### src/rtl/retire_commit_engine.sv
// retire_commit_engine: N-wide in-order ROB retirement with store grants, registered flush + RECOVER hold-off, sticky halt.
// Optional RETIRE_PERF_EN adds perf_retired / perf_store_stall / perf_flushes counters.
module retire_commit_engine #(
  parameter int RETIRE_WIDTH   = 4,
  parameter int STORE_PORTS    = 1,
  parameter int PHYS_REGS      = 64,
  parameter int ROB_DEPTH      = 32,
  parameter int RECOVER_CYCLES = 2,
  localparam int PRW = $clog2(PHYS_REGS),
  localparam int RIW = $clog2(ROB_DEPTH),
  localparam int CW  = $clog2(RETIRE_WIDTH + 1),
  localparam int SW  = $clog2(STORE_PORTS + 1)
) (
  input  logic                        clock,
  input  logic                        reset,
  input  logic [RETIRE_WIDTH-1:0]     head_valid,
  input  logic [RETIRE_WIDTH-1:0]     head_complete,
  input  logic [RETIRE_WIDTH-1:0]     head_store,
  input  logic [RETIRE_WIDTH-1:0]     head_mispred,
  input  logic [RETIRE_WIDTH-1:0]     head_halt,
  input  logic [RETIRE_WIDTH-1:0]     head_dest_valid,
  input  logic [RETIRE_WIDTH*PRW-1:0] head_phys_rd,
  input  logic [RETIRE_WIDTH*PRW-1:0] head_prev_phys_rd,
  input  logic [RETIRE_WIDTH*5-1:0]   head_arch_rd,
  input  logic [RETIRE_WIDTH*RIW-1:0] head_rob_idx,
  input  logic [SW-1:0]               st_grant,
  output logic [CW-1:0]               retire_count,
  output logic [SW-1:0]               st_commit_count,
  output logic [RETIRE_WIDTH-1:0]     arch_we,
  output logic [RETIRE_WIDTH*5-1:0]   arch_addr,
  output logic [RETIRE_WIDTH*PRW-1:0] arch_phys,
  output logic [PHYS_REGS-1:0]        free_mask,
  output logic                        flush,
  output logic [RIW-1:0]              flush_rob_idx,
  output logic                        halted,
  output logic [RETIRE_WIDTH-1:0]     commit_valid,
  output logic [RETIRE_WIDTH*5-1:0]   commit_reg
`ifdef RETIRE_PERF_EN
 ,output logic [63:0]                 perf_retired,
  output logic [63:0]                 perf_store_stall,
  output logic [63:0]                 perf_flushes
`endif
);
  typedef enum logic [1:0] {RUN, RECOVER, HALTED} state_t;
  state_t state, state_nx;
  logic [3:0] cnt, cnt_nx;
  logic [SW-1:0] grant, st_cnt;
  logic stop, mis_hit, halt_hit, stall;
  logic [RIW-1:0] mis_idx;
  logic [RETIRE_WIDTH-1:0] commit;
  logic [RETIRE_WIDTH*5-1:0] reg_nx;
  logic [PRW-1:0] prev;
  assign grant = st_grant > SW'(STORE_PORTS) ? SW'(STORE_PORTS) : st_grant;
  assign st_commit_count = st_cnt;
  assign halted = state == HALTED;
  always_comb begin
    retire_count = '0;
    st_cnt = '0;
    arch_we = '0;
    arch_addr = '0;
    arch_phys = '0;
    free_mask = '0;
    commit = '0;
    reg_nx = '0;
    mis_hit = 1'b0;
    halt_hit = 1'b0;
    stall = 1'b0;
    mis_idx = '0;
    prev = '0;
    // gating with reset keeps every output at 0 while reset is held
    stop = reset || state != RUN;
    for (int i = 0; i < RETIRE_WIDTH; i++) begin
      prev = head_prev_phys_rd[i*PRW +: PRW];
      if (!stop) begin
        if (!head_valid[i] || !head_complete[i]) stop = 1'b1;
        else if (head_store[i] && st_cnt >= grant) begin
          stop = 1'b1;
          stall = 1'b1;
        end else begin
          commit[i] = 1'b1;
          retire_count = retire_count + CW'(1);
          st_cnt = st_cnt + SW'(head_store[i]);
          if (head_dest_valid[i]) begin
            arch_we[i] = 1'b1;
            arch_addr[i*5 +: 5] = head_arch_rd[i*5 +: 5];
            arch_phys[i*PRW +: PRW] = head_phys_rd[i*PRW +: PRW];
            reg_nx[i*5 +: 5] = head_arch_rd[i*5 +: 5];
            if (prev != '0) free_mask[prev] = 1'b1;
          end
          // halt outranks a mispredict in the same slot
          if (head_halt[i]) begin
            halt_hit = 1'b1;
            stop = 1'b1;
          end else if (head_mispred[i]) begin
            mis_hit = 1'b1;
            mis_idx = head_rob_idx[i*RIW +: RIW];
            stop = 1'b1;
          end
        end
      end
    end
    state_nx = state == RUN ? (halt_hit ? HALTED : mis_hit ? RECOVER : RUN) :
               state == RECOVER ? (cnt <= 4'd1 ? RUN : RECOVER) : state;
    cnt_nx = state == RUN ? (mis_hit ? 4'(RECOVER_CYCLES) : cnt) :
             state == RECOVER ? (cnt == 4'd0 ? cnt : cnt - 4'd1) : cnt;
  end
  always_ff @(posedge clock or posedge reset) begin
    if (reset) begin
      state <= RUN;
      cnt <= '0;
      flush <= 1'b0;
      flush_rob_idx <= '0;
      commit_valid <= '0;
      commit_reg <= '0;
    end else begin
      state <= state_nx;
      cnt <= cnt_nx;
      flush <= mis_hit;
      if (mis_hit) flush_rob_idx <= mis_idx;
      commit_valid <= commit;
      commit_reg <= reg_nx;
    end
  end
`ifdef RETIRE_PERF_EN
  always_ff @(posedge clock or posedge reset) begin
    if (reset) begin
      perf_retired <= '0;
      perf_store_stall <= '0;
      perf_flushes <= '0;
    end else begin
      perf_retired <= perf_retired + 64'(retire_count);
      perf_store_stall <= perf_store_stall + 64'(stall);
      perf_flushes <= perf_flushes + 64'(flush);
    end
  end
`else
  logic unused_stall;
  assign unused_stall = stall;
`endif
endmodule

### config.mk
export PLATFORM = asap7
export DESIGN_NAME = retire_commit_engine
export DESIGN_NICKNAME = d
export VERILOG_FILES = /design/src/rtl/retire_commit_engine.sv
export SDC_FILE = /design/constraint.sdc
export NUM_CORES = 1
export LEC_CHECK = 0
export ABC_AREA = 0
export ABC_CLOCK_PERIOD_IN_PS = 552
export BUFFER_PORTS_ARGS = -buffer_cell BUFx4_ASAP7_75t_R
export CELL_PAD_IN_SITES_DETAIL_PLACEMENT = 1
export CELL_PAD_IN_SITES_GLOBAL_PLACEMENT = 1
export CORE_MARGIN = 3
export CORE_UTILIZATION = 37
export CORNER = TC
export CTS_BUF_LIST = BUFx8_ASAP7_75t_R BUFx16f_ASAP7_75t_R
export CTS_CLUSTER_DIAMETER = 40
export DETAILED_ROUTE_END_ITERATION = 16
export PLACE_DENSITY_LB_ADDON = 0.1
export SLEW_MARGIN = 10
export SYNTH_ARGS = -nofsm -noshare
export SYNTH_HDL_FRONTEND = slang
export SYNTH_SLANG_ARGS = --single-unit
### constraint.sdc
# times in ps, capacitances in fF
create_clock -name clock -period 552 [get_ports clock]
set_input_delay 27.6 -clock clock [delete_from_list [all_inputs] [get_ports clock]]
set_output_delay 27.6 -clock clock [all_outputs]
set_load 2 [all_outputs]
### asap7_excerpts/config.mk
# From asap7/config.mk (excerpt)
# A value set with ?= is a default, which the design's own settings replace.
export DONT_USE_CELLS          = *x1p*_ASAP7* *xp*_ASAP7*
export DONT_USE_CELLS          += SDF* ICG*
export IO_PLACER_H             ?= M4
export IO_PLACER_V             ?= M5
export MIN_ROUTING_LAYER       ?= M2
export MIN_CLK_ROUTING_LAYER   ?= M4
export MAX_ROUTING_LAYER       ?= M7
### asap7_excerpts/tech.lef
# From asap7/lef/asap7_tech_1x_201209.lef (excerpt)
LAYER M2
  TYPE ROUTING ;
  DIRECTION HORIZONTAL ;
  WIDTH 0.018 ;
  PITCH 0.045 0.036 ;
END M2
LAYER M3
  TYPE ROUTING ;
  DIRECTION VERTICAL ;
  PITCH 0.036 ;
  WIDTH 0.018 ;
END M3
LAYER M4
  TYPE ROUTING ;
  DIRECTION HORIZONTAL ;
  PITCH 0.048 ;
  WIDTH 0.024 ;
END M4
LAYER M5
  TYPE ROUTING ;
  DIRECTION VERTICAL ;
  PITCH 0.048 ;
  WIDTH 0.024 ;
END M5
LAYER M6
  TYPE ROUTING ;
  DIRECTION HORIZONTAL ;
  PITCH 0.064 ;
  WIDTH 0.032 ;
END M6
LAYER M7
  TYPE ROUTING ;
  DIRECTION VERTICAL ;
  PITCH 0.064 ;
  WIDTH 0.032 ;
  TYPE ROUTING ;
  DIRECTION VERTICAL ;
END M7
# From asap7/lef/asap7sc7p5t_28_R_1x_220121a.lef (excerpt)
SITE asap7sc7p5t
  CLASS CORE ;
  SIZE 0.054 BY 0.270 ;
END asap7sc7p5t
### asap7_excerpts/setRC.tcl
# From asap7/setRC.tcl (excerpt)
# Resistance in kohm and capacitance in fF, per um of wire. Final timing uses extracted values instead.
set_layer_rc -layer M2 -resistance 4.62311E-02 -capacitance 1.84542E-01
set_layer_rc -layer M3 -resistance 3.63251E-02 -capacitance 1.53955E-01
set_layer_rc -layer M4 -resistance 2.03083E-02 -capacitance 1.89434E-01
set_layer_rc -layer M5 -resistance 1.93005E-02 -capacitance 1.71593E-01
set_layer_rc -layer M6 -resistance 1.18619E-02 -capacitance 1.76146E-01
set_layer_rc -layer M7 -resistance 1.25311E-02 -capacitance 1.47030E-01
set_wire_rc -signal -resistance 3.23151E-02 -capacitance 1.73323E-01
set_wire_rc -clock -resistance 5.13971E-02 -capacitance 1.44549E-01
### asap7_excerpts/cells.lib
/* Excerpt of the cell library that the flow read, with its values unchanged. It holds, for a
   selection of cell families, the type with the most total area after synthesis (run 1). Some cells
   of the worst setup path after layout (run 1) are included. Some of that path's arcs have their
   delay table, with only the index points near the path's slews and loads. The other tables are
   samples, cut to their first index points. Units and nominal conditions, the same in each file,
   are given once. Everything else is left out. */
/* asap7/lib/NLDM/asap7sc7p5t_AO_RVT_TT_nldm_211120.lib.gz */
library (asap7sc7p5t_AO_RVT_TT_nldm_211120) {
  delay_model : table_lookup;
  capacitive_load_unit (1,ff);
  leakage_power_unit : "1pW";
  time_unit : "1ps";
  voltage_unit : "1V";
  input_threshold_pct_fall : 50;
  input_threshold_pct_rise : 50;
  nom_temperature : 25;
  nom_voltage : 0.7;
  output_threshold_pct_fall : 50;
  output_threshold_pct_rise : 50;
  slew_lower_threshold_pct_fall : 10;
  slew_lower_threshold_pct_rise : 10;
  slew_upper_threshold_pct_fall : 90;
  slew_upper_threshold_pct_rise : 90;
  operating_conditions (PVT_0P7V_25C) {
    process : 1;
    temperature : 25;
    voltage : 0.7;
  }
  cell (AO32x1_ASAP7_75t_R) {
    area : 0.11664;
    leakage_power () {
      value : 118.948;
    }
    pin (Y) {
      direction : output;
      function : "(A1 * A2 * A3) + (B1 * B2)";
      max_capacitance : 46.08;
    }
    pin (A1) {
      direction : input;
      capacitance : 0.502399;
    }
    pin (A2) {
      direction : input;
      capacitance : 0.416872;
    }
    pin (A3) {
      direction : input;
      capacitance : 0.465327;
    }
    pin (B1) {
      direction : input;
      capacitance : 0.443051;
    }
    pin (B2) {
      direction : input;
      capacitance : 0.401133;
    }
  }
}
/* asap7/lib/NLDM/asap7sc7p5t_INVBUF_RVT_TT_nldm_220122.lib.gz */
library (asap7sc7p5t_INVBUF_RVT_TT_nldm_211120) {
  lu_table_template (delay_template_7x7_x1) {
    variable_1 : input_net_transition;
    variable_2 : total_output_net_capacitance;
  }
  cell (BUFx6f_ASAP7_75t_R) {
    area : 0.1458;
    pin (Y) {
      direction : output;
      function : "A";
      max_capacitance : 184.32;
      timing () {
        related_pin : "A";
        timing_sense : positive_unate;
        timing_type : combinational;
        cell_rise (delay_template_7x7_x1) {
          index_1 ("10, 20");
          index_2 ("23.04, 46.08, 92.16");
          values ( \
            "31.0416, 46.5694, 77.4367", \
            "34.3126, 49.7557, 80.5637" \
          );
        }
      }
    }
    pin (A) {
      direction : input;
      capacitance : 1.20287;
    }
  }
  cell (INVx1_ASAP7_75t_R) {
    area : 0.04374;
    leakage_power () {
      value : 51.1588;
    }
    pin (Y) {
      direction : output;
      function : "!A";
      max_capacitance : 46.08;
    }
    pin (A) {
      direction : input;
      capacitance : 0.619928;
    }
  }
  cell (INVx3_ASAP7_75t_R) {
    area : 0.0729;
    pin (Y) {
      direction : output;
      function : "!A";
      max_capacitance : 92.16;
      timing () {
        related_pin : "A";
        timing_sense : negative_unate;
        timing_type : combinational;
        cell_rise (delay_template_7x7_x1) {
          index_1 ("5, 10, 20");
          index_2 ("1.44, 2.88");
          values ( \
            "5.67439, 7.67368", \
            "7.34111, 9.49277", \
            "9.74644, 12.6132" \
          );
        }
      }
    }
    pin (A) {
      direction : input;
      capacitance : 1.76686;
    }
  }
}
/* asap7/lib/NLDM/asap7sc7p5t_SEQ_RVT_TT_nldm_220123.lib */
library (asap7sc7p5t_SEQ_RVT_TT_nldm_220123) {
  lu_table_template (delay_template_7x7) {
    variable_1 : input_net_transition;
    variable_2 : total_output_net_capacitance;
  }
  power_lut_template (passive_power_template_7x1) {
    variable_1 : input_transition_time;
  }
  cell (DFFASRHQNx1_ASAP7_75t_R) {
    area : 0.37908;
    leakage_power () {
      value : 288.555;
    }
    pin (QN) {
      direction : output;
      function : "IQN";
      max_capacitance : 46.08;
      timing () {
        related_pin : "CLK";
        timing_sense : non_unate;
        timing_type : rising_edge;
        cell_rise (delay_template_7x7) {
          index_1 ("10, 20, 40");
          index_2 ("2.88, 5.76, 11.52");
          values ( \
            "66.7304, 80.8384, 105.117", \
            "70.0939, 84.197, 108.496", \
            "75.668, 89.7751, 114.05" \
          );
        }
      }
    }
    pin (CLK) {
      direction : input;
      capacitance : 0.462899;
      internal_power () {
        when : "(!D * !RESETN * !SETN * !QN)";
        rise_power (passive_power_template_7x1) {
          index_1 ("5, 10");
          values ( \
            "0.267014, 0.264108" \
          );
        }
      }
    }
    pin (D) {
      direction : input;
      capacitance : 0.561679;
    }
    pin (RESETN) {
      direction : input;
      capacitance : 0.73979;
    }
    pin (SETN) {
      direction : input;
      capacitance : 1.07945;
    }
    ff (IQN,IQNN) {
      clear : "!SETN";
      clocked_on : "CLK";
      next_state : "!D";
      preset : "!RESETN";
    }
  }
}
/* asap7/lib/NLDM/asap7sc7p5t_SIMPLE_RVT_TT_nldm_211120.lib.gz */
library (asap7sc7p5t_SIMPLE_RVT_TT_nldm_211120) {
  lu_table_template (delay_template_7x7_x1) {
    variable_1 : input_net_transition;
    variable_2 : total_output_net_capacitance;
  }
  cell (AND3x1_ASAP7_75t_R) {
    area : 0.08748;
    leakage_power () {
      value : 100.76;
    }
    pin (Y) {
      direction : output;
      function : "(A * B * C)";
      max_capacitance : 46.08;
    }
    pin (A) {
      direction : input;
      capacitance : 0.589755;
    }
    pin (B) {
      direction : input;
      capacitance : 0.553015;
    }
    pin (C) {
      direction : input;
      capacitance : 0.55229;
    }
  }
  cell (AND4x2_ASAP7_75t_R) {
    area : 0.11664;
    pin (Y) {
      direction : output;
      function : "(A * B * C * D)";
      max_capacitance : 92.16;
      timing () {
        related_pin : "B";
        timing_sense : positive_unate;
        timing_type : combinational;
        cell_rise (delay_template_7x7_x1) {
          index_1 ("5, 10");
          index_2 ("1.44, 2.88");
          values ( \
            "34.2603, 38.9979", \
            "35.3562, 40.0818" \
          );
        }
      }
    }
    pin (A) {
      direction : input;
      capacitance : 0.594102;
    }
    pin (B) {
      direction : input;
      capacitance : 0.551155;
    }
    pin (C) {
      direction : input;
      capacitance : 0.548683;
    }
    pin (D) {
      direction : input;
      capacitance : 0.565816;
    }
  }
  cell (AND5x1_ASAP7_75t_R) {
    area : 0.11664;
    pin (Y) {
      direction : output;
      function : "(A * B * C * D * E)";
      max_capacitance : 368.64;
      timing () {
        related_pin : "D";
        timing_sense : positive_unate;
        timing_type : combinational;
        cell_rise (delay_template_7x7_x1) {
          index_1 ("80, 160, 320");
          index_2 ("5.76, 11.52, 23.04");
          values ( \
            "71.088, 94.7693, 140.462", \
            "78.4799, 102.29, 148.416", \
            "88.631, 112.76, 159.073" \
          );
        }
      }
    }
    pin (A) {
      direction : input;
      capacitance : 0.515454;
    }
    pin (B) {
      direction : input;
      capacitance : 0.467662;
    }
    pin (C) {
      direction : input;
      capacitance : 0.466734;
    }
    pin (D) {
      direction : input;
      capacitance : 0.468173;
    }
    pin (E) {
      direction : input;
      capacitance : 0.505024;
    }
  }
  cell (NAND2x1_ASAP7_75t_R) {
    area : 0.08748;
    pin (Y) {
      direction : output;
      function : "(!A) + (!B)";
      max_capacitance : 46.08;
      timing () {
        related_pin : "B";
        timing_sense : negative_unate;
        timing_type : combinational;
        cell_fall (delay_template_7x7_x1) {
          index_1 ("20, 40, 80");
          index_2 ("1.44, 2.88");
          values ( \
            "13.1088, 17.7457", \
            "16.8992, 23.1671", \
            "21.3879, 30.0204" \
          );
        }
      }
    }
    pin (A) {
      direction : input;
      capacitance : 0.990183;
    }
    pin (B) {
      direction : input;
      capacitance : 0.990331;
    }
  }
  cell (OR3x2_ASAP7_75t_R) {
    area : 0.10206;
    leakage_power () {
      value : 151.571;
    }
    pin (Y) {
      direction : output;
      function : "(A) + (B) + (C)";
      max_capacitance : 92.16;
      timing () {
        related_pin : "C";
        timing_sense : positive_unate;
        timing_type : combinational;
        cell_rise (delay_template_7x7_x1) {
          index_1 ("10, 20, 40");
          index_2 ("1.44, 2.88, 5.76");
          values ( \
            "18.1398, 21.4145, 27.4305", \
            "21.5218, 24.7699, 30.7631", \
            "26.9365, 30.2379, 36.2818" \
          );
        }
      }
    }
    pin (A) {
      direction : input;
      capacitance : 0.59146;
    }
    pin (B) {
      direction : input;
      capacitance : 0.551112;
    }
    pin (C) {
      direction : input;
      capacitance : 0.58047;
    }
  }
}
# After elaboration in Yosys (flattened, before gate mapping)
# Cells that the tools add are included.
# op_classes
n_reduce_logical,30
order_cmp,13
bitwise,3
n_eq_ne,4
muxes,191
n_addsub,7
# ops
operator,count
two-way mux 64 bit,20
bitwise OR 64 bit,3
two-way mux 5 bit,36
two-way mux 1 bit,98
two-way mux 6 bit,16
two-way mux 3 bit,10
"< comparator 6 x 7 -> 1 bit, second input constant",4
demux 1 bit (select 6 bit),4
"greater-or-equal comparator 6 x 1 -> 1 bit, second input constant",4
nonzero test 6 bit,4
two-way mux 4 bit,4
"adder 3 x 1 -> 3 bit, second input constant",3
logical AND 1 bit,8
zero test 1 bit,8
two-way mux 2 bit,3
logical OR 1 bit,5
"less-or-equal comparator 4 x 1 -> 1 bit, second input constant",1
zero test 4 bit,1
"!= test 2 bit, second input constant",2
nonzero test 2 bit,2
"subtractor 4 x 1 -> 4 bit, second input constant",1
adder 1 bit,3
greater-or-equal comparator 1 bit,3
AND reduction 3 bit,1
other kinds (4),4
# word_totals
output_inout_bits,147
input_bits,115
wordCells,254
reg_bits,36

# Logic depth before layout (Yosys ltp)
# Gate-level depths: netlist (run 1).
# depth
ltp_word,27
ltp_mapped,10
ltp_nobuf,8

# Worst setup path before layout (run 1)
# OpenSTA, ideal clock, no wires.
# synth_timing
path_kind,input to output
start,input reset
end,output free_mask[12]
arrival_time_ps,370.4
t_required_ps,524.4
n_path_buf,0
stages,7
path_slack_ps,154.0
path_cell_list,INVx1 > AND4x1 > AND4x1 > AND3x1 > AO32x1 > AO21x1 > OR2x2
# synth_between
elab_chain_cells,20
word_cells_on_any_way,42
cone_classes,add/sub: 2; order compare: 3; mux: 30; bitwise: 3; reduce/logical: 4
# synth_rtl
item,line,rtl
start: declaration,15,"input logic reset,"
logical OR 1 bit (*),71,stop = reset || state != RUN;
two-way mux 64 bit,74,if (!stop) begin
bitwise OR 64 bit (no line),--,
two-way mux 64 bit,88,if (prev != '0) free_mask[prev] = 1'b1;
two-way mux 64 bit,83,if (head_dest_valid[i]) begin
two-way mux 64 bit,76,else if (head_store[i] && st_cnt >= grant) begin
two-way mux 64 bit,75,if (!head_valid[i] || !head_complete[i]) stop = 1'b1;
two-way mux 64 bit,74,
(+4 left out),--,
two-way mux 64 bit,75,
two-way mux 64 bit,74,
bitwise OR 64 bit (no line),--,
two-way mux 64 bit,88,
two-way mux 64 bit,83,
two-way mux 64 bit,76,
two-way mux 64 bit,75,
two-way mux 64 bit (*),74,
end: declaration,32,"output logic [PHYS_REGS-1:0] free_mask,"
# Mark *: on every way between the ends. The rest lies on a longest branch, timed or not.

# Worst setup path in the final report (run 1)
# layout_timing
start,register state[0]
end,output free_mask[31]
# layout_between
elab_chain_cells,21
word_cells_on_any_way,43
cone_classes,add/sub: 2; order compare: 3; mux: 30; bitwise: 3; reduce/logical: 5
# layout_rtl
item,line,rtl
start: declaration,45,"state_t state, state_nx;"
start signal: assignment,116,state <= state_nx;
nonzero test 2 bit (*),71,
logical OR 1 bit (*),71,
two-way mux 64 bit,74,
bitwise OR 64 bit (no line),--,
two-way mux 64 bit,88,
two-way mux 64 bit,83,
two-way mux 64 bit,76,
two-way mux 64 bit,75,
(+5 left out),--,
two-way mux 64 bit,75,
two-way mux 64 bit,74,
bitwise OR 64 bit (no line),--,
two-way mux 64 bit,88,
two-way mux 64 bit,83,
two-way mux 64 bit,76,
two-way mux 64 bit,75,
two-way mux 64 bit (*),74,
# Marks and branches as above.

# Cells and area after synthesis (run 1), for the excerpt's cell types
# synth_cells_by_type
cell_type,count,area_um2
DFFASRHQNx1,36,13.647
AND3x1,142,12.422
AO32x1,51,5.949
INVx1,76,3.324
OR3x2,25,2.552
AND5x1,8,0.933
NAND2x1,10,0.875
BUFx6f,1,0.146
AND4x2,1,0.117
INVx3,1,0.073
types not in the excerpt (25),254,25.384
all cells,605,65.420

# Cell delays on the worst setup path of the routed design (run 1)
# Loads are pin plus wire capacitance. Wire resistance can move a delay away from a plain table lookup.
# layout_path_start
path_kind,register to output
launch_clk_at_ps,47.7
# layout_arcs
cell_type,arc,edge_in_out,wire_delay_in_ps,input_slew_ps,fanout,load_cap_fF,arc_delay_ps
DFFASRHQNx1,CLK -> QN,rise -> rise,0.0,15.7,5,4.19,74.9
NAND2x1,B -> Y,rise -> fall,0.3,52.0,2,1.85,20.2
OR3x1,B -> Y,fall -> fall,0.1,24.6,6,4.92,48.3
OR5x1,B -> Y,fall -> fall,1.0,42.0,3,2.56,58.3
OR2x2,B -> Y,fall -> fall,0.2,30.2,3,3.55,35.0
INVx3,A -> Y,fall -> rise,0.2,19.6,2,1.32,9.4
AND4x2,B -> Y,rise -> rise,0.1,9.8,1,1.24,34.6
BUFx6f,A -> Y,rise -> rise,0.1,15.7,75,53.99,44.1
AND5x1,D -> Y,rise -> rise,19.2,109.6,1,0.61,52.6
OR3x2,C -> Y,rise -> rise,0.0,16.9,1,0.58,18.5
BUFx4,A -> Y,rise -> rise,0.0,6.6,1,2.32,23.5
# layout_path_end
arrival_time_ps,488.8
t_required_ps,524.4
path_slack_ps,35.6

==> impl_metrics.toml, run 1 <==
[die]
io_pins = 262
die_w_um = 19.3
die_y_um = 19.3
dieArea_um2 = 372
row_count = 48
start_util = 0.382
core_region_area_um2 = 171

[setup_path]
required_ps = 524
cp-end-kind = "primary output"
r2r-start = "state[0]"
path_max_fanout = 75
r2r-end = "flush_rob_idx[0]"
rr_worst_depth = 9
crit_type = "reg -> out"
rrSetupSlack_ps = 130
crit_arrival_ps = 489
worstSetupStartpointType = "register"

[routing]
wl_per_cell_um = 3.31
first_pass_iters = 4
drt_iter0_drc = 258
drtAntennaViolNets = 0
drc_errors = 0
vias_per_cell = 7.94
num_vias = 7747
drt_wl_total_um = 3230

[timing]
finalHoldViolations = 0
whs_ps = 4.41
relSlewSlack = 0.408
fin_crit_sh = 0.935
fin_crit_ps = 516
tightest_slew_ps = 189
rsz0062_at_grt = "false"
fmaxAchievable_mhz = 1940
fin_skew_ps = 2.37
slew_violations = 0
setup_viol = 0
fin_tns_setup_ps = 0

[logic_synthesis]
synthDistinctLibCells = 35
yosys.area_share.xor_xnor = 0
synth_seq_cells = 36
synth_area_um2 = 65.4
synth_comb_area_leader = "simple AND/OR/NAND/NOR gates"
yosysWarnings = 1
synth_seq_area_share = 0.209
synth_simple_gate_area_frac = 0.476
synthCells = 605
synthAdderAreaFrac = 0.00401
syn_area_per_cell_um2 = 0.108
synth_compound_area_frac = 0.210

[clocking]
cts.htree.levels = 2
cts_tree = "done"
post_cts_resized = 0
cts_root_buffer = "BUFx8"
clk_latency_ps = 48
cts_sinks = 36
cts_made_buffers = 5
path_clk_slew_ps = 17
cts_buffer_depth = 2
cts_hold_buf = 0
postCtsSetupBuffers = 0

[grt]
grt_pass1_vias = 7066
grt_use_total = 0.0988
grt_pass1_wl_um = 4560
overflow = 0
grt_max_degree = 76

[run]
maxCapViolations = 0

[placed_design]
gp_congestion = 0.591
io_buffers = 260
hpwlAfterDp_um = 2710
place_area_um2 = 93.6

[cells_and_area]
design_area_um2 = 94.7
nets = 994
drive_above_1_share = 0.442
largest_register_ffs = 20
area_growth_pct = 44.8
n_antenna_cell = 0

[power]
power_density_nw_per_um2 = 2480
p_leak_nw = 107
peakVddDrop_mv = 1.31

[hold_path]
worst_hold_path.endpoint = "commit_reg[12]"
hp-start = "head_arch_rd[12]"
hold_class = "in -> reg"
whs_path_depth = 2

[run_status]
outcome = "finished, final reports clean"
[routing by layer]
metal	track usage	vias up	routed length, um
M1	-	2799	-
M2	0.206	4018	1080
M3	0.178	782	1340
M4	0.0605	146	574
M5	0.0418	2	240
M6	0	0	0
M7	0	-	0
[cell families after synthesis]
logic type | after synthesis
other cells | 2
compound gates | 114
fa+ha+maj | 2
simple gates | 341
buf+inv | 110
flops | 36
[synthesized netlist by cell type]
cell	instances	area, um^2
BUFx3	3	0.262
AOI21x1	2	0.233
NOR3x1	1	0.160
OR4x1	3	0.306
AO22x1	9	1.18
DFFASRHQNx1	36	13.6
BUFx6f	1	0.146
MAJx2	2	0.262
AO222x2	6	1.05
BUFx4f	1	0.117
OR2x2	8	0.700
INVx3	1	0.0729
AND4x1	31	3.16
OR5x1	5	0.583
AND4x2	1	0.117
AO32x1	51	5.95
OA211x2	1	0.117
AO221x2	3	0.481
OA21x2	3	0.306
AOI211x1	1	0.175
AND5x1	8	0.933
NAND2x1	10	0.875
AO221x1	14	2.04
TIELOx1	1	0.0437
AO21x1	21	1.84
BUFx2	25	1.82
OR3x1	28	2.45
AND3x1	142	12.4
OAI21x1	3	0.350
BUFx12f	3	0.787
INVx1	76	3.32
TIEHIx1	1	0.0437
NOR2x1	13	1.14
AND2x2	66	5.77
OR3x2	25	2.55
[final cells by class]
class | instances | area, um^2
Clock buffer | 5 | 0.875
Clock inverter | 3 | 0.219
Fill cell | 1390 | 76.7
Inverter | 77 | 3.40
Multi-Input combinational cell | 457 | 45.2
Sequential cell | 36 | 13.6
Tap cell | 96 | 2.80
Tie cell | 37 | 1.62
Timing Repair Buffer | 265 | 27.0
[report_power, final]
| part | switching, mW | total, mW | internal, mW | leakage [nW] |
|---|---|---|---|---|
| clock network | 0.0294 | 0.0622 | 0.0329 | 1.42 |
| registers | 0.00801 | 0.0693 | 0.0612 | 5.26 |
| logic | 0.0525 | 0.104 | 0.0513 | 99.8 |
[how the worst max path moves through the flow]
stage | start | to | slack (ps) | cells after the start
finish | state[0] | free_mask[31] | 36 | 10
global route | state[0] | free_mask[7] | 28 | 10
CTS | state[0] | free_mask[23] | 44 | 10
detailed placement | state[0] | free_mask[23] | 98 | 10
global placement | state[0] | free_mask[55] | 108 | 10
floorplan | reset | free_mask[12] | 154 | 7
[stage by stage]
step | worst slack [ps] | total power [mW] | cells | utilization
4_1_cts | 43.9 | 0.236 | 976 | 0.553
5_1_grt | 27.5 | 0.244 | 976 | 0.553
3_5_place_dp | 98.3 | 0.174 | 968 | 0.546
2_1_floorplan | 154 | 0.128 | 640 | -
6_report | 35.6 | 0.235 | 976 | 0.553
3_3_place_gp | 108 | 0.172 | 968 | 0.546
[cell usage in the layout, fill, tap and decap left out, drive strengths merged]
| cell | Yosys | layout |
|---|---|---|
| OA21 | 3 | 3 |
| TIEHI | 1 | 36 |
| OAI21 | 3 | 3 |
| AND2 | 66 | 66 |
| INV | 77 | 80 |
| OR5 | 5 | 5 |
| BUF | 33 | 270 |
| AO32 | 51 | 51 |
| TIELO | 1 | 1 |
| OR3 | 53 | 53 |
| AND3 | 142 | 142 |
| AO22 | 9 | 9 |
| AOI21 | 2 | 2 |
| AO221 | 17 | 17 |
| OA211 | 1 | 1 |
| AND4 | 32 | 32 |
| AO222 | 6 | 6 |
| AOI211 | 1 | 1 |
| NOR2 | 13 | 13 |
| OR2 | 8 | 8 |
| AO21 | 21 | 21 |
| DFFASRHQN | 36 | 36 |
| MAJ | 2 | 2 |
| NOR3 | 1 | 1 |
| NAND2 | 10 | 10 |
| OR4 | 3 | 3 |
| AND5 | 8 | 8 |
[critical path, stage by stage (launching register included)]
cell and delay (ps):
DFFASRHQNx1 75, NAND2x1 20, OR3x1 48, OR5x1 58
OR2x2 35, INVx3 9, AND4x2 35, BUFx6f 44
AND5x1 53, OR3x2 19, BUFx4 23
Note: power is estimated with default switching activity, not from simulation.
==> run 2, diff against run 1 <==
Settings changed: ABC_CLOCK_PERIOD_IN_PS 552 to 460, CORE_UTILIZATION 37 to 31.
Clock period 552 ps to 460 ps, I/O delays scaled along.
==> run 2 against run 1 <==
Hold slack lost 1.8 ps. Final area grew 2.6%. Critical endpoint is now free_mask[39]. Largest power group unchanged. Sequential share of layout area is 0.37 points lower. Critical path depth did not move. Via count is 2.7% higher. Sequential power grew 18%. Clock skew rose by 0.71 ps.
==> impl_metrics.toml, run 2 (synthesis results as in run 1) <==
[grt]
top_usage_layer = "M2"
m4_usage = 0.0475
use_m3 = 0.154
grt_pass1_vias = 7166
grt_pass1_wl_um = 4730
globalRoutem2Util = 0.197
grt_use_total = 0.0897
grt_max_degree = 51
overflow = 0

[timing]
fin_skew_ps = 3.08
finalHoldViolations = 0
relSlewSlack = 0.530
rsz0062_at_grt = "true"
fin_crit_sh = 0.987
layout_setup_ws_ps = 6.03
setup_viol = 0
fin_crit_ps = 454
tightest_slew_ps = 150
fmaxAchievable_mhz = 2200
fin_tns_setup_ps = 0
slew_violations = 0

[run]
maxCapViolations = 0

[power]
switchingPower_uw = 111
clockPowerShare = 0.259
power_density_nw_per_um2 = 2970
peakVddDrop_mv = 1.52
p_int_uw = 178
comb_power_share = 0.458
p_leak_nw = 111
seq_power_share = 0.283
sw_frac_of_total = 0.383

[die]
core_region_area_um2 = 203
row_count = 52
io_pins = 262
dieArea_um2 = 421
die_w_um = 20.5
die_y_um = 20.5
start_util = 0.322

[clocking]
clk_latency_ps = 49
cts_made_buffers = 5
path_clk_slew_ps = 16
cts_tree = "done"
cts.htree.levels = 2
cts_root_buffer = "BUFx8"
cts_sinks = 36
cts_buffer_depth = 2

[placed_design]
dp_slack_ps = 29.3
gp_congestion = 0.604
dp.cells = 980
io_buffers = 260
hpwlAfterDp_um = 2800

[setup_path]
required_ps = 437
cp-end-kind = "primary output"
path_max_fanout = 10
crit_type = "reg -> out"
crit_arrival_ps = 431
crit_path_top_delay_cell = "DFFASRHQNx1"
crit_chain = "NAND2x1 > OR3x2 > OR5x1 > OR2x2 > INVx3 > AND4x2 > BUFx16f > AND5x1 > OR3x2 > BUFx4"
critPathMostFrequentCell = "OR3x2"
worstSetupStartpointType = "register"
worst_path_largest_cell_delay_ps = 62

[routing]
wl_per_cell_um = 3.39
drt_iter0_drc = 274
drtAntennaViolNets = 0
num_vias = 7954
vias_per_cell = 7.95
drt_wl_total_um = 3390
drc_errors = 0
first_pass_iters = 4

[run_status]
outcome = "finished, final reports clean"

[cells_and_area]
instances_no_fill = 1001
n_antenna_cell = 0
largest_register_ffs = 20
final_common_cell = "BUFx4"
area_growth_pct = 48.6
final_cell_mix = "BUFx4, AND3x1, INVx1, AND2x2, AO32x1"
drive_above_1_share = 0.458
nets = 1011

[hold_path]
hold_class = "in -> reg"
==> run 2: cell count changes in the layout (fill, tap and decap cells not counted), sizes merged <==
cell,change
BUF,+16
AND4,+1
==> run 2: metrics by stage <==
step	hold slack, ps	area, um^2	util	power, mW
finish	2.59	97.2	0.479	0.289
global route	1.26	97.2	0.479	0.299
CTS	1.79	96.3	0.474	0.289
detailed placement	53.1	94.3	0.464	0.211
global placement	52.7	94.3	0.464	0.209
floorplan	30.9	67.0	-	0.153
==> run 2: worst paths after layout <==
kind	start	end	slack, ps	depth (start not counted)
worst max-delay path	state[0]	free_mask[39]	6	10
worst min-delay path	head_halt[3]	state[1]	3	2
worst max register to register	state[0]	state[1]	103	7
worst min register to register	cnt[3]	cnt[3]	58	1
max in group asynchronous	reset	commit_reg[6]	406	3
min in group asynchronous	reset	cnt[0]	22	3
==> run 2: area by class of cell <==
class	instances	area, um^2
Fill cell	1512	106
Multi-Input combinational cell	458	45.5
Timing Repair Buffer	281	28.9
Sequential cell	36	13.6
Inverter	77	3.40
Tap cell	104	3.03
Tie cell	37	1.62
Clock buffer	5	0.875
Clock inverter	3	0.219
==> run 2: worst max-delay path: cells and delay by family, from the launching register on <==
family | cells | cell delay, ps
and+or+nand+nor | 7 | 248
DFF | 1 | 62
buffers and inverters | 3 | 64
==> run 2: per-layer routing <==
metal,vias up,routed length [um],part of all wire
M7,-,0,0
M6,0,1,0.00029
M5,3,265,0.078
M4,135,496,0.15
M3,725,1390,0.41
M2,4255,1240,0.37
M1,2836,-,-
==> run 2: timing repair <==
item,4_1_cts,5_1_grt
setup endpoints to repair,52,35
gates resized for setup,4,6
hold buffers,5,0
cloned,1,3
setup buffers,2,2
pin swaps,1,5
hold endpoints to repair,5,0
==> run 2: power groups by stage <==
stage               combinational, mW  clock, mW  sequential (mW)
finish                          0.132     0.0749           0.0820
global placement                0.125          0           0.0836
detailed placement              0.127          0           0.0838
CTS                             0.131     0.0765           0.0819
global route                    0.138     0.0789           0.0823
floorplan                      0.0698          0           0.0832
==> run 3, diff against run 2 <==
Settings changed: HOLD_SLACK_MARGIN set to 10.0.
==> run 3 against run 2 <==
Die area is the same. Sequential share of layout area shrank 0.21 points. Critical endpoint is now free_mask[34]. Clock power is essentially flat. Critical path type unchanged.
==> impl_metrics.toml, run 3 (synthesis results as in run 1) <==
[setup_path]
cp-end-kind = "primary output"
path_max_fanout = 19
critPathMostFrequentCell = "OR3x2"
crit_type = "reg -> out"
worst_path_largest_cell_delay_ps = 62
required_ps = 437
crit_arrival_ps = 431
crit_buf_inv = 2
crit_chain = "NAND2x1 > OR3x2 > OR5x1 > AO21x1 > AND4x2 > BUFx8 > AND3x1 > OR3x2 > BUFx4"
critPathTopFamily = "simple AND/OR/NAND/NOR gates"
worstSetupStartpointType = "register"
crit_path_top_delay_cell = "DFFASRHQNx1"

[power]
p_int_uw = 180
comb_power_share = 0.463
peakVddDrop_mv = 1.52
clockPowerShare = 0.256
switchingPower_uw = 112
power_density_nw_per_um2 = 2960
seq_power_share = 0.280
p_leak_nw = 113
sw_frac_of_total = 0.382

[run]
maxCapViolations = 0

[die]
dieArea_um2 = 421
io_pins = 262
die_w_um = 20.5
row_count = 52
core_region_area_um2 = 203
die_y_um = 20.5
start_util = 0.322

[cells_and_area]
nets = 1031
n_fill_cell = 1520
drive_above_1_share = 0.470
design_area_um2 = 98.7
largest_register_ffs = 20
area_growth_pct = 50.9
final_common_cell = "BUFx4"
final_cell_mix = "BUFx4, AND3x1, INVx1, AND2x2, AO32x1"
n_antenna_cell = 0

[clocking]
cts_buffer_depth = 2
clk_latency_ps = 49
path_clk_slew_ps = 17
cts_made_buffers = 5
cts.htree.levels = 2
cts_tree = "done"
cts_root_buffer = "BUFx8"
cts_sinks = 36

[timing]
fin_crit_ps = 454
tightest_slew_ps = 150
fmaxAchievable_mhz = 2200
rsz0062_at_grt = "true"
whs_ps = 15.8
setup_viol = 0
finalHoldViolations = 0
relSlewSlack = 0.530
fin_crit_sh = 0.986
slew_violations = 0
fin_skew_ps = 2.88

[routing]
wl_m3_um = 1420
num_vias = 7998
wl_per_cell_um = 3.34
vias_per_cell = 7.83
drt_iter0_drc = 256
first_pass_iters = 5
route.m4.wl_um = 506
drtAntennaViolNets = 0
drt_wl_total_um = 3410
wl_m2_um = 1230
drc_errors = 0

[placed_design]
hpwlAfterDp_um = 2800
place_area_um2 = 94.3
io_buffers = 260
gp_congestion = 0.604

[run_status]
outcome = "finished, final reports clean"

[grt]
grt_pass1_vias = 7279
grt_pass1_wl_um = 4770
grt_max_degree = 51
overflow = 0
grt_use_total = 0.0904

[hold_path]
hold_class = "in -> reg"
run 3: final cells by class:
cell class	count	area, um^2	area share
Timing Repair Buffer	301	30.4	0.308
Multi-Input combinational cell	458	45.5	0.461
Clock buffer	5	0.875	0.00886
Inverter	77	3.40	0.0344
Tie cell	37	1.62	0.0164
Clock inverter	3	0.219	0.00222
Sequential cell	36	13.6	0.138
Tap cell	104	3.03	0.0307
run 3: worst reg2reg max path: cells and delay by family (launching register included):
family / cells / stage delay (ps)
and+or+nand+nor: 5 / 189
DFF: 1 / 62
buffers and inverters: 2 / 49
AOI/OAI and AO/OA: 2 / 42
run 3: final timing paths:
check | to | from | slack (ps) | cells past startpoint
max in group asynchronous | commit_reg[6] | reset | 407 | 3
setup / recovery | free_mask[34] | state[0] | 6 | 9
setup reg to reg | flush_rob_idx[0] | state[0] | 103 | 9
min in group asynchronous | cnt[0] | reset | 23 | 3
hold reg to reg | cnt[3] | cnt[3] | 58 | 1
hold / removal | commit_reg[14] | head_arch_rd[14] | 16 | 3
run 3: metrics by stage:
| step | utilization | setup WS, ps | power (mW) | std cells | setup TNS, ps |
|---|---|---|---|---|---|
| 6_report | 0.486 | 6.40 | 0.292 | 1021 | 0 |
| 3_3_place_gp | 0.464 | 33.7 | 0.209 | 980 | 0 |
| 2_1_floorplan | - | 71.2 | 0.153 | 640 | 0 |
| 4_1_cts | 0.481 | 5.41 | 0.292 | 1016 | 0 |
| 3_5_place_dp | 0.464 | 29.3 | 0.211 | 980 | 0 |
| 5_1_grt | 0.486 | -5.72 | 0.302 | 1021 | -107 |
run 3: repair_timing:
| action | 4_1_cts | 5_1_grt |
|---|---|---|
| cloned | 1 | 3 |
| pin swaps | 1 | 5 |
| setup endpoints to repair | 52 | 35 |
| hold buffers | 25 | 0 |
| gates resized for setup | 4 | 6 |
| endpoints found under the hold margin | 25 | 0 |
| setup buffers | 2 | 2 |
run 3: power by group through the flow:
stage | registers, mW | clock network [mW] | logic [mW]
global route | 0.0823 | 0.0789 | 0.141
CTS | 0.0819 | 0.0765 | 0.134
floorplan | 0.0832 | 0 | 0.0698
detailed placement | 0.0838 | 0 | 0.127
global placement | 0.0836 | 0 | 0.125
finish | 0.0819 | 0.0749 | 0.135
run 3: metal layers:
metal / GRT usage / share of wire
M5: 0.0423 / 0.074
M2: 0.198 / 0.36
M6: 0 / 0
M4: 0.0473 / 0.15
M7: 0 / 0
M3: 0.157 / 0.41
